<file path="config.mk">
export PLATFORM = ihp-sg13g2
export DESIGN_NAME = pc_stack
export DESIGN_NICKNAME = d
export VERILOG_FILES = /design/src/rtl/pc_stack.sv
export SDC_FILE = /design/constraint.sdc
export NUM_CORES = 1
export LEC_CHECK = 0
export ABC_AREA = 1
export ABC_CLOCK_PERIOD_IN_PS = 840
export BUFFER_PORTS_ARGS = -buffer_cell sg13g2_buf_2
export CORE_ASPECT_RATIO = 0.8
export CORE_MARGIN = 30
export CORE_UTILIZATION = 34
export CTS_BUF_LIST = sg13g2_buf_8
export CTS_CLUSTER_DIAMETER = 100
export DETAILED_ROUTE_END_ITERATION = 16
export PLACE_DENSITY = 0.59
export SLEW_MARGIN = 10
export SYNTH_ARGS = -nofsm -noshare
export SYNTH_HDL_FRONTEND = slang
export SYNTH_SLANG_ARGS = --single-unit
</file>
<file path="constraint.sdc">
create_clock -name clk -period 0.84 [get_ports clk]
set_input_delay 0.042 -clock clk [delete_from_list [all_inputs] [get_ports clk]]
set_output_delay 0.042 -clock clk [all_outputs]
set_load 0.03 [all_outputs]
</file>
<file path="src/rtl/pc_stack.sv">
// Two-level-style return-address shift stack for the PIC16C5x core.
// Entry 0 feeds the PC directly; the oldest entry is lost on overflow.
`ifndef PC_WIDTH
`define PC_WIDTH 9
`endif

module pc_stack #(
    parameter int PC_WIDTH  = `PC_WIDTH,
    parameter int DEPTH     = 2,
    parameter int LVL_WIDTH = 2
) (
    input  logic                 clk,
    input  logic                 rst,
    input  logic                 push,
    input  logic [PC_WIDTH-1:0]  pushData,
    input  logic                 pop,
    input  logic                 clrErr,
    output logic [PC_WIDTH-1:0]  stackOut,
    output logic [LVL_WIDTH-1:0] level,
    output logic                 empty,
    output logic                 full,
    output logic                 overflow,
    output logic                 underflow
);

    localparam logic [LVL_WIDTH-1:0] LVL_MAX = LVL_WIDTH'(DEPTH);

    logic [PC_WIDTH-1:0]  entry_q [DEPTH];
    logic [PC_WIDTH-1:0]  entry_d [DEPTH];
    logic [LVL_WIDTH-1:0] level_q;
    logic [LVL_WIDTH-1:0] level_d;
    logic                 ovf_q;
    logic                 ovf_d;
    logic                 unf_q;
    logic                 unf_d;
    logic                 empty_w;
    logic                 full_w;

    assign empty_w = (level_q == '0);
    assign full_w  = (level_q == LVL_MAX);

    always_comb begin
        entry_d = entry_q;
        level_d = level_q;
        ovf_d   = clrErr ? 1'b0 : ovf_q;
        unf_d   = clrErr ? 1'b0 : unf_q;
        if (push && pop) begin
            // Replace the top in place; depth and flags are untouched.
            entry_d[0] = pushData;
        end else if (push) begin
            entry_d[0] = pushData;
            for (int i = 1; i < DEPTH; i++) begin
                entry_d[i] = entry_q[i-1];
            end
            if (full_w) begin
                ovf_d = 1'b1;
            end else begin
                level_d = level_q + 1'b1;
            end
        end else if (pop) begin
            // Bottom entry holds, so it is duplicated upward.
            for (int i = 0; i < DEPTH-1; i++) begin
                entry_d[i] = entry_q[i+1];
            end
            if (empty_w) begin
                unf_d = 1'b1;
            end else begin
                level_d = level_q - 1'b1;
            end
        end
    end

    always_ff @(posedge clk) begin
        if (rst) begin
            for (int i = 0; i < DEPTH; i++) begin
                entry_q[i] <= '0;
            end
            level_q <= '0;
            ovf_q   <= 1'b0;
            unf_q   <= 1'b0;
        end else begin
            entry_q <= entry_d;
            level_q <= level_d;
            ovf_q   <= ovf_d;
            unf_q   <= unf_d;
        end
    end

    assign stackOut  = entry_q[0];
    assign level     = level_q;
    assign empty     = empty_w;
    assign full      = full_w;
    assign overflow  = ovf_q;
    assign underflow = unf_q;

endmodule

</file>
==> results of run 1 <==
[final cells by class]
cell class | count | area (sq um)
clock inverters | 2 | 10.89
multi-input cells | 67 | 604.2
inverters | 15 | 83.46
flip-flops and latches | 22 | 1078
clock buffers | 5 | 117.9
repair buffers | 36 | 313.9
fillers | 345 | 3030
tie cells | 22 | 159.7
[placed cells by master, fill, tap and decap left out]
master / instances
sg13g2_a21oi_1: 21
sg13g2_a22oi_1: 9
sg13g2_buf_1: 7
sg13g2_buf_2: 29
sg13g2_buf_8: 5
sg13g2_dfrbpq_1: 22
sg13g2_inv_1: 16
sg13g2_inv_2: 1
sg13g2_nand2_1: 18
sg13g2_nand2_2: 2
sg13g2_nand2b_1: 2
sg13g2_nand3_1: 1
sg13g2_nor2_1: 1
sg13g2_nor2_2: 1
sg13g2_nor2b_1: 1
sg13g2_nor2b_2: 1
sg13g2_o21ai_1: 9
sg13g2_tiehi: 22
sg13g2_xnor2_1: 1
[where the power goes]
part           internal (W)  total (W)  switching (W)
logic             0.0000770   0.000212       0.000135
registers           0.00149    0.00152      0.0000261
clock network      0.000446   0.000707       0.000261
total               0.00201    0.00244       0.000423
[kinds of logic (layout without fill, tap and decap cells)]
kind of cell | Yosys count | after routing
compound gates | 39 | 39
other cells | 1 | 22
flops | 22 | 22
simple gates | 27 | 27
xor+xnor | 1 | 1
buf+inv | 29 | 58
[state kept, by name, summed over array words and instances (netlist names)]
| name | flops |
|---|---|
| entry_q | 9 |
| stackOut | 9 |
| overflow | 1 |
| underflow | 1 |
| level | 2 |
[worst paths after layout]
path                        endpoint  cells past startpoint                     from  slack, ns
min             underflow$_SDFF_PP0_                      2                      rst       0.05
min reg2reg  entry_q[2]$_SDFFE_PP0P_                      2  entry_q[2]$_SDFFE_PP0P_       0.28
max reg2reg    level[1]$_SDFFE_PP0P_                      4    level[1]$_SDFFE_PP0P_       0.20
max                             full                      2    level[1]$_SDFFE_PP0P_       0.18
[layer usage]
layer   part of all wire, %  global-route usage [%]
Metal2                   50                   6.870
Metal4                 0.29                       0
Metal5                    0                       0
Metal3                   49                   5.409
[per-stage QoR]
stage,cell area [sq um],setup WS [ns],cells
2_1_floorplan,2097,0.01419,140
3_3_place_gp,2239,0.1287,162
4_1_cts,2368,0.1586,169
3_5_place_dp,2239,0.1116,162
5_1_grt,2368,0.1291,169
6_report,2368,0.1785,169
==> impl.org, run 1 <==
** Timing
- Counting I/O delays and the setup requirement, the final critical path takes approximately 0.66 ns.
- Final setup skew :: 0.0008343 ns
- Setup-failing EPs final :: 0
- Setup repair after global routing left no endpoint under its margin.
- Achievable frequency :: approximately 1500 MHz
- Post-route worst hold slack :: 0.05421 ns
- The number of max-fanout violations in the final report was 0.
- The number of hold violations in the final report was 0.
- Adding up every negative setup slack in the final design gives 0 ns.
- At the pin with the least slew margin, the transition time is 0.1962 ns.
- In the finished design, the share of the clock period the worst path needs comes to 78.75%.
- Worst slew margin relative to its limit :: between 90% and 100%
- The final-report max-slew violation count was 0.

** Power
- Tot Pwr :: 0.002436 W
- Cell Pwr Density :: 1029 mW/mm^2
- IR analysis of the VDD net gives a maximum drop of 6.146 mV.
- Leak pwr :: 198.0 nW

** Logic synthesis
- Area contributors post-synth :: sg13g2_dfrbpq_1 56%, sg13g2_a21oi_1 9.8%, sg13g2_nand2_1 6.7%
- YS warnings :: 1
- By instance count, the leading cell after synthesis is sg13g2_dfrbpq_1.
- Synth area leader :: sg13g2_dfrbpq_1
- Number of instances in the synthesized netlist :: 119
- Main combinational cell family by area after synthesis :: compound AO/OA/AOI/OAI gates
- Library cells used by synthesis :: 18
- Counting flops and latches in the post-synthesis netlist gives 22.
- Summing the areas of all compound-gate instances in the mapped netlist gives 19.05% of the synthesized area.
- After synthesis, the largest area contributor takes up 55.52% of total cell area.
- Sequential area share after synthesis :: a little under three fifths
- After Yosys synthesis, and, or, nand and nor cells account for 11.12% of the synthesized area.
- Synthesized-area fraction occupied by xor and xnor cells :: 0.7478%
- Post-synthesis mux area share :: 0%
- Cell types with the highest counts after synthesis :: 22 x sg13g2_dfrbpq_1, 21 x sg13g2_a21oi_1, 18 x sg13g2_nand2_1, 14 x sg13g2_inv_1, 11 x sg13g2_buf_1
- The most used flip-flop cell after synthesis is sg13g2_dfrbpq_1.
- Synthesized cell area :: ~0.0019 sq mm
- Average cell area after synthesis :: roughly 16 sq um

** Global routing
- Entering global routing, the biggest net connects 9 pins.
- The first global-routing pass estimated 5954 um of wire.
- Number of antenna violations at the first check in global routing :: 0
- GRT Total Usage :: 3.026%
- Summed over all layers, the global routing overflow is 0.
- Vias in the first global route :: approximately 930

** Worst setup path
- On the critical path the largest part of the delay comes from flip-flops.
- The worst setup path is of the reg2out kind.
- Ordered list of cells on the worst path :: nor2b_2 > buf_2
- The number of buffers and inverters on the critical path is 1.
- Largest fanout on the critical path :: 5
- CP Data Arrival Time :: 0.62 ns
- Library cell contributing the largest single delay on the critical path :: sg13g2_dfrbpq_1
- Max incr delay on CP :: 0.22 ns
- For the worst setup path, the data required time is around 0.8 ns.
- STA classifies the critical path startpoint as a flip-flop.
- Setup crit end kind :: output port

** Cells and area
- Final core occ :: 43.87%
- Ratio of cells with drive above 1 in the final layout :: a little under a quarter
- Diodes inserted :: 0
- Relative to the synthesized area, the layout overhead comes to 21.96%.
- After the last flow step, the layout net total stands at ~180.

** Placed design
- Routability-driven placement finished with a final weighted congestion of about 0.52.
- Port buffering added 28 buffers.
- Once detailed placement completed, the half-perimeter wirelength came to 3086 um.

** Job
- Number of max-capacitance violations reported :: 0

** Clock tree
- Number of resized instances in the post-cts repair step :: 0
- Clock-pin slew reported for the worst setup and hold paths after clock tree synthesis :: 0.03 ns
- The clock tree synthesis step divided the H-tree into 2 levels.
- Clock insertion delay at the later pin of the skew report :: 0.14 ns
- TritonCTS clock tree :: done
- Maximum buffer depth of the clock tree :: 2
- Buffers inserted during clock tree synthesis total 5.
- Clock root buffer master :: sg13g2_buf_8
- The clock drives 22 sinks.
- Count of hold buffers inserted by post-cts repair :: 0
- Once the clock tree was built, the setup fixing pass inserted 0 buffers.

** Drt
- Summed over all nets, wire length on Metal4 after detailed routing comes to 11 um.
- The first detailed-routing pass took 3 iterations.
- The final layout contains routed wiring with a total length of 3818 um.
- Residual DRC count :: 0
- In this run the remaining antenna-violating nets after routing total 0.
- Routed length per instance :: 22.59 um
- Initial detailed-routing violation count :: 21
- Avg Vias per Cell :: between 4 and 5
- After detailed routing, the wire length on Metal2 is slightly below 2000 um.
- Across all layers, the routed design uses 839 vias.
- After detailed routing, the Metal3 layer carries 1879 um of wire.

** Floorplanning
- Core area :: 0.005398 sq mm
- For this design the top-level I/O count stands at 29.
- Cell row count :: 17
- The floorplan step set the die width to 144.5 um.
- Tapcell Cnt :: 0
- Measured along the y axis, the die boundary spans 127.6 um.
- Die footprint :: 0.01843 sq mm
- Once the floorplan was initialized, standard cells occupied a little over a third of the core.

** Outcome
- Outcome :: completed

** Hold path
- The worst hold path belongs to the class in2reg.
(Power assumes the default switching activity.)
==> run 2: changes to the inputs <==
--- a/config.mk
+++ b/config.mk
@@ -6,7 +6,7 @@
 export NUM_CORES = 1
 export LEC_CHECK = 0
 export ABC_AREA = 1
-export ABC_CLOCK_PERIOD_IN_PS = 840
+export ABC_CLOCK_PERIOD_IN_PS = 800
 export BUFFER_PORTS_ARGS = -buffer_cell sg13g2_buf_2
 export CORE_ASPECT_RATIO = 0.8
 export CORE_MARGIN = 30
==> constraint.sdc (replaced) <==
create_clock -name clk -period 0.8 [get_ports clk]
set_input_delay 0.04 -clock clk [delete_from_list [all_inputs] [get_ports clk]]
set_output_delay 0.04 -clock clk [all_outputs]
set_load 0.03 [all_outputs]
==> impl.org, run 2 (synthesis results as in run 1) <==
** Worst setup path
- In this run the critical register-to-register path is captured at level[1]$_SDFFE_PP0P_.
- On the worst path, the slowest cell contributes a delay of 0.23 ns.
- CP Data Arrival Time :: 0.65 ns
- Critical Setup Path Class :: reg2out
- STA classifies the critical path startpoint as a flip-flop.
- Setup crit end kind :: output port
- Traced cell by cell, the critical path runs through nor2b_2 > buf_2.
- Largest fanout on the critical path :: 5
- The kind of cell with the highest combined delay along the critical path is flip-flops.
- Worst Path Buf+Inv :: 1
- Critical path data required time :: about 0.76 ns
- Counting cells, the worst reg-to-reg path comes to 4.
- Critical register-to-register path startpoint :: level[1]$_SDFFE_PP0P_
- Internal reg-to-reg setup slack :: ~0.15 ns
- Timing startpoint of the critical path :: level[1]$_SDFFE_PP0P_
- On the critical path, the stage with the largest delay is an instance of sg13g2_dfrbpq_1.

** Power
- Highest ir drop seen on vdd :: 7.553 mV
- In this run the static leakage power is 197.4 nW.
- Cell Pwr Density :: 1068 mW/mm^2

** Cells and area
- P&R area growth vs syn :: 24.21%
- In the final layout, flip-flops and latches occupy 0.001078 sq mm.
- Most common library cell in the layout ignoring fill and taps :: sg13g2_buf_2
- In the final layout, the multi-input gates occupy between 600 and 700 sq um.
- Cells with a size suffix above 1 make up approximately a quarter of the layout.
- After routing the design area is 0.002411 sq mm.
- Diodes inserted :: 0
- Leaving out fill and tap cells, the most frequent cells in the layout are 29 x sg13g2_buf_2, 22 x sg13g2_dfrbpq_1, 22 x sg13g2_tiehi.
- At the end of the flow the core is filled with cells to 44.67%.
- Final-layout fill cell count :: around 340
- The final layout contains around 180 nets.

** Clock tree
- Number of setup buffers added after CTS :: 0
- TritonCTS built the clock tree.
- The number of gates resized after CTS was 0.
- CTS saw 22 sinks.
- The tree is rooted in a sg13g2_buf_8.
- Clock-pin slew reported for the worst setup and hold paths after clock tree synthesis :: 0.03 ns
- For this design, the CTS-stage hold fixing added 0 buffers.
- The H-tree generated during clock tree synthesis spans 2 levels.
- The clock passes through at most 2 buffers.
- Clock insertion delay at the later pin of the skew report :: ~0.14 ns
- Clock tree synthesis inserted a total of 5 buffers.

** Placed design
- The placed instances occupy a cell area of 0.002283 sq mm.
- I/O Buffers :: 28
- Routability-driven placement finished with a final weighted congestion of between 0.4 and 0.5.
- Detailed placement ended at an HPWL of 3186 um.

** Job
- Across the run, the number of max-cap violations was 0.

** Timing
- Achievable frequency :: 1454 MHz
- The worst path uses 85.98% of the clock period.
- Post-route worst hold slack :: 0.04923 ns
- RSZ-0062 raised after global routing :: no
- Measured against its own limit, the worst slew margin works out to 93.36%.
- Final Max Tran Viols :: 0
- Number of max-fanout violations in the final report :: 0
- Fin. Hold Viols :: 0
- Setup violations remaining at the end of the flow were counted as 0.
- Summed over all failing endpoints, the final setup total negative slack is 0 ns.
- Final setup skew :: 0.002580 ns
- Tightest Pin Transition :: ~0.17 ns
- Clock period minus worst slack :: 0.6879 ns

** Drt
- The routed layout has 862 vias.
- Avg Vias per Cell :: 5.071
- After detailed routing, the number of remaining DRC violations is 0.
- Initial detailed-routing violation count :: 25
- Routed wire length on Metal4 :: 50 um
- The pre-antenna-repair detailed-routing pass consisted of 3 iterations.
- Metal3 wire length :: 1707 um
- Post-DRT Antenna Nets :: 0
- After detailed routing, the average wire length per cell comes to 23.14 um.
- Total routed wirelength :: 3933 um
- Routed length on Metal2 :: roughly 2200 um

** Global routing
- First-pass GRT wire length :: 6069 um
- Global routing consumed, on the Metal2 layer, 7.819% of the routing resources.
- Entering global routing, the biggest net connects 8 pins.
- GRT Total Usage :: 3.117%
- In the global route stage, Metal4 resource usage came out at 0%.
- The initial antenna violation count came to 0.
- Metal3 GRT Util :: 5.018%
- The number of global-route vias before repair is 939.
- Metal2 is the most crowded layer.
- After global routing the overflow that remains totals 0.

** Floorplanning
- Cell row count :: 17
- In this run the vertical extent of the chip is 127.6 um.
- Core area :: 0.005398 sq mm
- From left edge to right edge, the die measures between 100 and 150 um.
- During I/O placement, the number of pins put on the boundary was 29.
- Effective utilization at floorplan :: 35.97%
- Die footprint :: 0.01843 sq mm
- During tapcell insertion the tool placed 0 well taps.

** Outcome
- The flow ran to the end, and the final reports show no timing, DRC or antenna violations.

** Hold path
- Min-delay worst type :: in2reg
- Counting instances, the worst hold path has a depth of 2.
- Endpoint of the worst hold path :: underflow$_SDFF_PP0_
- The startpoint identified for the worst hold timing path is rst.
-- run 2: power breakdown --
part / internal (W) / switching, W / total, W
Clock: 0.000468 / 0.000281 / 0.000749
Combinational: 0.0000900 / 0.000143 / 0.000233
Sequential: 0.00157 / 0.0000285 / 0.00159
-- run 2: final cells by class --
type / count / share of cell area, %
Tie cell: 22 / 6.622
Multi-Input combinational cell: 67 / 25.21
Timing Repair Buffer: 37 / 14.67
Clock inverter: 2 / 0.4515
Sequential cell: 22 / 44.70
Clock buffer: 5 / 4.891
Inverter: 15 / 3.461
-- run 2: worst register-to-register path, stage delays in order (launching register included) --
cell	delay, ns
sg13g2_dfrbpq_1	0.23
sg13g2_xnor2_1	0.13
sg13g2_nand3_1	0.09
sg13g2_nand2_1	0.04
sg13g2_nor2b_1	0.04
-- run 2: worst max-delay path by stage --
stage | endpoint | slack [ns] | cells after the start
after floorplan | overflow$_SDFF_PP0_ | 0.01 | 3
after global placement | overflow$_SDFF_PP0_ | 0.12 | 6
after detailed placement | stackOut[0]$_SDFFE_PP0P_ | 0.1 | 7
after CTS | full | 0.09 | 2
after global routing | full | 0.05 | 2
final | full | 0.11 | 2
-- run 2: metal layers --
layer | up-vias | part of all wire (%)
Metal3 | 9 | 43
Metal4 | 0 | 1.3
Metal5 | - | 0
Metal2 | 373 | 55
Metal1 | 480 | -
-- run 2: stage by stage --
stage          cells  worst slack [ns]  total power, W
2_1_floorplan    140           0.01048        0.001762
3_3_place_gp     163            0.1239        0.001838
3_5_place_dp     163           0.09680        0.001843
4_1_cts          170           0.09328        0.002604
5_1_grt          170           0.04610        0.002673
6_report         170            0.1121        0.002576
==> run 3: changes to the inputs <==
--- a/config.mk
+++ b/config.mk
@@ -15,6 +15,7 @@
 export CTS_CLUSTER_DIAMETER = 100
 export DETAILED_ROUTE_END_ITERATION = 16
 export PLACE_DENSITY = 0.59
+export RECOVER_POWER = 25
 export SLEW_MARGIN = 10
 export SYNTH_ARGS = -nofsm -noshare
 export SYNTH_HDL_FRONTEND = slang
==> impl.org, run 3 (synthesis results as in run 1) <==
** Outcome
- The flow ran to the end, and the final reports show no timing, DRC or antenna violations.

** Placed design
- I/O Buffers :: 28
- The congestion estimate from routability-driven global placement came to 0.4961.
- Once placement finished, the instance area stood at 0.002283 sq mm.
- The wire-length estimate of the detail-placed layout is about 3200 um.

** Floorplanning
- The core region is between 0.005 and 0.006 sq mm.
- Pin placement for this block handled 29 I/O pins.
- Die height :: ~130 um
- Cell row count :: 17
- Die extent in x :: 144.5 um
- Die footprint :: roughly 0.018 sq mm
- The flow inserted 0 tap cells.
- For this configuration, the core starts out at a cell density of between 30% and 40%.

** Power
- Summed over all nets, the switching power comes to 0.0004507 W.
- Cell Pwr Density :: 1073 mW/mm^2
- In this run, flip-flops and latches consume 62.0% of the power.
- Pint :: 0.002120 W
- In this run switching power makes up 17.53% of total power.
- Combinational share of power :: 8.9%
- Summed over all cells, the static leakage comes to 196.8 nW.
- Highest ir drop seen on vdd :: 7.551 mV
- Clock group share of total power :: 29.1%

** Clock tree
- Clock insertion delay at the later pin of the skew report :: around 0.14 ns
- CTS saw 22 sinks.
- For this design, the CTS-stage hold fixing added 0 buffers.
- Number of resized instances in the post-cts repair step :: 0
- TritonCTS clock tree :: done
- Maximum buffer depth of the clock tree :: 2
- CTS H-tree lvls :: 2
- In this run the post-CTS setup repair buffer count came out at 0.
- Clock root buffer master :: sg13g2_buf_8
- Buffers inserted during clock tree synthesis total 5.
- Clock-pin slew was measured on the worst setup and hold paths at ~0.03 ns.

** Cells and area
- Counting the fill cells in the layout gives 346.
- Ratio of cells with drive above 1 in the final layout :: 20.59%
- Multi-input gate area :: approximately 600 sq um
- Final net count :: 184
- Most used cells in the layout excluding fill and tap cells :: 24 x sg13g2_buf_2, 22 x sg13g2_dfrbpq_1, 22 x sg13g2_tiehi
- The finished cells cover 0.002395 sq mm.
- P&R area growth vs syn :: 23.36%
- Combined flip-flop and latch cell area :: 0.001078 sq mm
- The number of antenna diodes in the final layout is 0.
- Most common library cell in the layout ignoring fill and taps :: sg13g2_buf_2

** Global routing
- Metal2 layer usage reported by global route :: approximately 7.8%
- For this run, global-route usage on Metal4 was measured as 0%.
- The first global-routing pass estimated 6069 um of wire.
- The total overflow left after global routing is 0.
- The layer flagged by global routing as most heavily used is Metal2.
- Across every metal layer, demand over resource in global routing totals approximately 3.1%.
- In the global route stage, Metal3 resource usage came out at about 5%.
- The initial antenna violation count is 0.
- The number of global-route vias before repair is 939.
- Entering global routing, the biggest net connects 8 pins.

** Worst setup path
- The worst register-to-register path ends at level[1]$_SDFFE_PP0P_.
- The worst register-to-register path has a setup slack of 0.15 ns.
- At the worst endpoint, the arrival time is 0.65 ns.
- Library cell contributing the largest single delay on the critical path :: sg13g2_dfrbpq_1
- Critical Setup Path Class :: reg2out
- Max incr delay on CP :: 0.23 ns
- The worst register-to-register path begins at level[1]$_SDFFE_PP0P_.
- The signal on the critical path passes through nor2b_2 > buf_2.
- In this run the worst path has a maximum fanout of 5.
- Timing startpoint of the critical path :: level[1]$_SDFFE_PP0P_
- For the worst flop-to-flop path, the logic depth is 4.
- Data on the critical path is required at its endpoint by 0.76 ns.
- Kind of start point of the critical path :: flip-flop
- Setup crit end kind :: output port

** Timing
- The worst pin sits at a relative slew slack of 89.49%.
- Achievable frequency :: approximately 1500 MHz
- Hold timing on the final database bottoms out at a slack of roughly 0.05 ns.
- The final-report max-slew violation count was 0.
- Tightest Pin Transition :: ~0.26 ns
- Share of the cycle needed by the critical path after routing :: 85.73%
- Fin Setup TNS :: 0 ns
- Setup repair after global routing left no endpoint under its margin.
- Setup violations remaining at the end of the flow were counted as 0.
- The number of max-fanout violations in the final report was 0.
- Final setup skew :: 0.002497 ns
- Fin. Hold Viols :: 0
- Clock period minus worst slack :: 0.6858 ns

** Hold path
- The path class of the tightest hold or removal check is in2reg.
- Endpoint of the worst hold path :: underflow$_SDFF_PP0_
- The worst hold path was traced through 2 stages.
- Worst hold path startpoint :: rst

** Drt
- For this block, the routed nets add up to 3934 um of wire.
- In the routed layout, each cell is associated on average with a via count of 5.024.
- DR vias :: 854
- Detailed-router iteration count before antenna repair :: 3
- Post-DRT Antenna Nets :: 0
- Residual DRC count :: 0
- Routed length per instance :: 23.14 um
- The detailed router finished its first iteration with 24 violations.

** Job
- Max-cap violations in this run came to 0.
[run 3: cell types whose count changed in the layout (fill, tap and decap cells not counted)]
| cell | previous run | this run |
|---|---|---|
| sg13g2_buf_1 | 6 | 11 |
| sg13g2_nor2_1 | 0 | 1 |
| sg13g2_buf_2 | 29 | 24 |
| sg13g2_nand2_1 | 18 | 19 |
| sg13g2_nand2_2 | 2 | 1 |
| sg13g2_nor2_2 | 2 | 1 |
[run 3: worst max-delay path, delay by kind of cell (launching register included)]
family        cells  cell delay, ns
flops             1            0.23
simple gates      1            0.14
buf+inv           1            0.13
[run 3: layout make-up]
type / instances / area share, %
clock inverter: 2 / 0.4545
multi-input combinational: 67 / 25.08
clock buffer: 5 / 4.924
inverter: 15 / 3.485
sequential: 22 / 45.00
tie: 22 / 6.667
timing repair buffer: 37 / 14.39
[run 3: worst max-delay path by stage]
| stage | endpoint | slack, ns | cells after the start |
|---|---|---|---|
| 2_1_floorplan | overflow$_SDFF_PP0_ | 0.01 | 3 |
| 3_3_place_gp | overflow$_SDFF_PP0_ | 0.12 | 6 |
| 3_5_place_dp | stackOut[0]$_SDFFE_PP0P_ | 0.1 | 7 |
| 4_1_cts | full | 0.09 | 2 |
| 5_1_grt | full | 0.05 | 2 |
| 6_report | full | 0.11 | 2 |
[run 3: through the flow]
stage                     setup slack (ns)  total power, W  utilization (%)  std cells
after floorplan                    0.01048        0.001762                -        140
after global placement              0.1239        0.001838            42.29        163
after detailed placement           0.09680        0.001843            42.29        163
after CTS                          0.09328        0.002604            44.67        170
after global routing               0.04610        0.002669            44.37        170
final                               0.1142        0.002571            44.37        170
[run 3: power groups by stage]
stage               Clock, W  Sequential, W  Combinational, W
floorplan                  0        0.00161          0.000155
global placement           0        0.00160          0.000233
detailed placement         0        0.00161          0.000236
CTS                 0.000773        0.00159          0.000237
global route        0.000815        0.00160          0.000256
finish              0.000749        0.00159          0.000229
[run 3: metal layers]
metal,vias up,wire (um)
Metal5,-,0
Metal4,0,52
Metal3,9,1712
Metal2,365,2170
Metal1,480,-
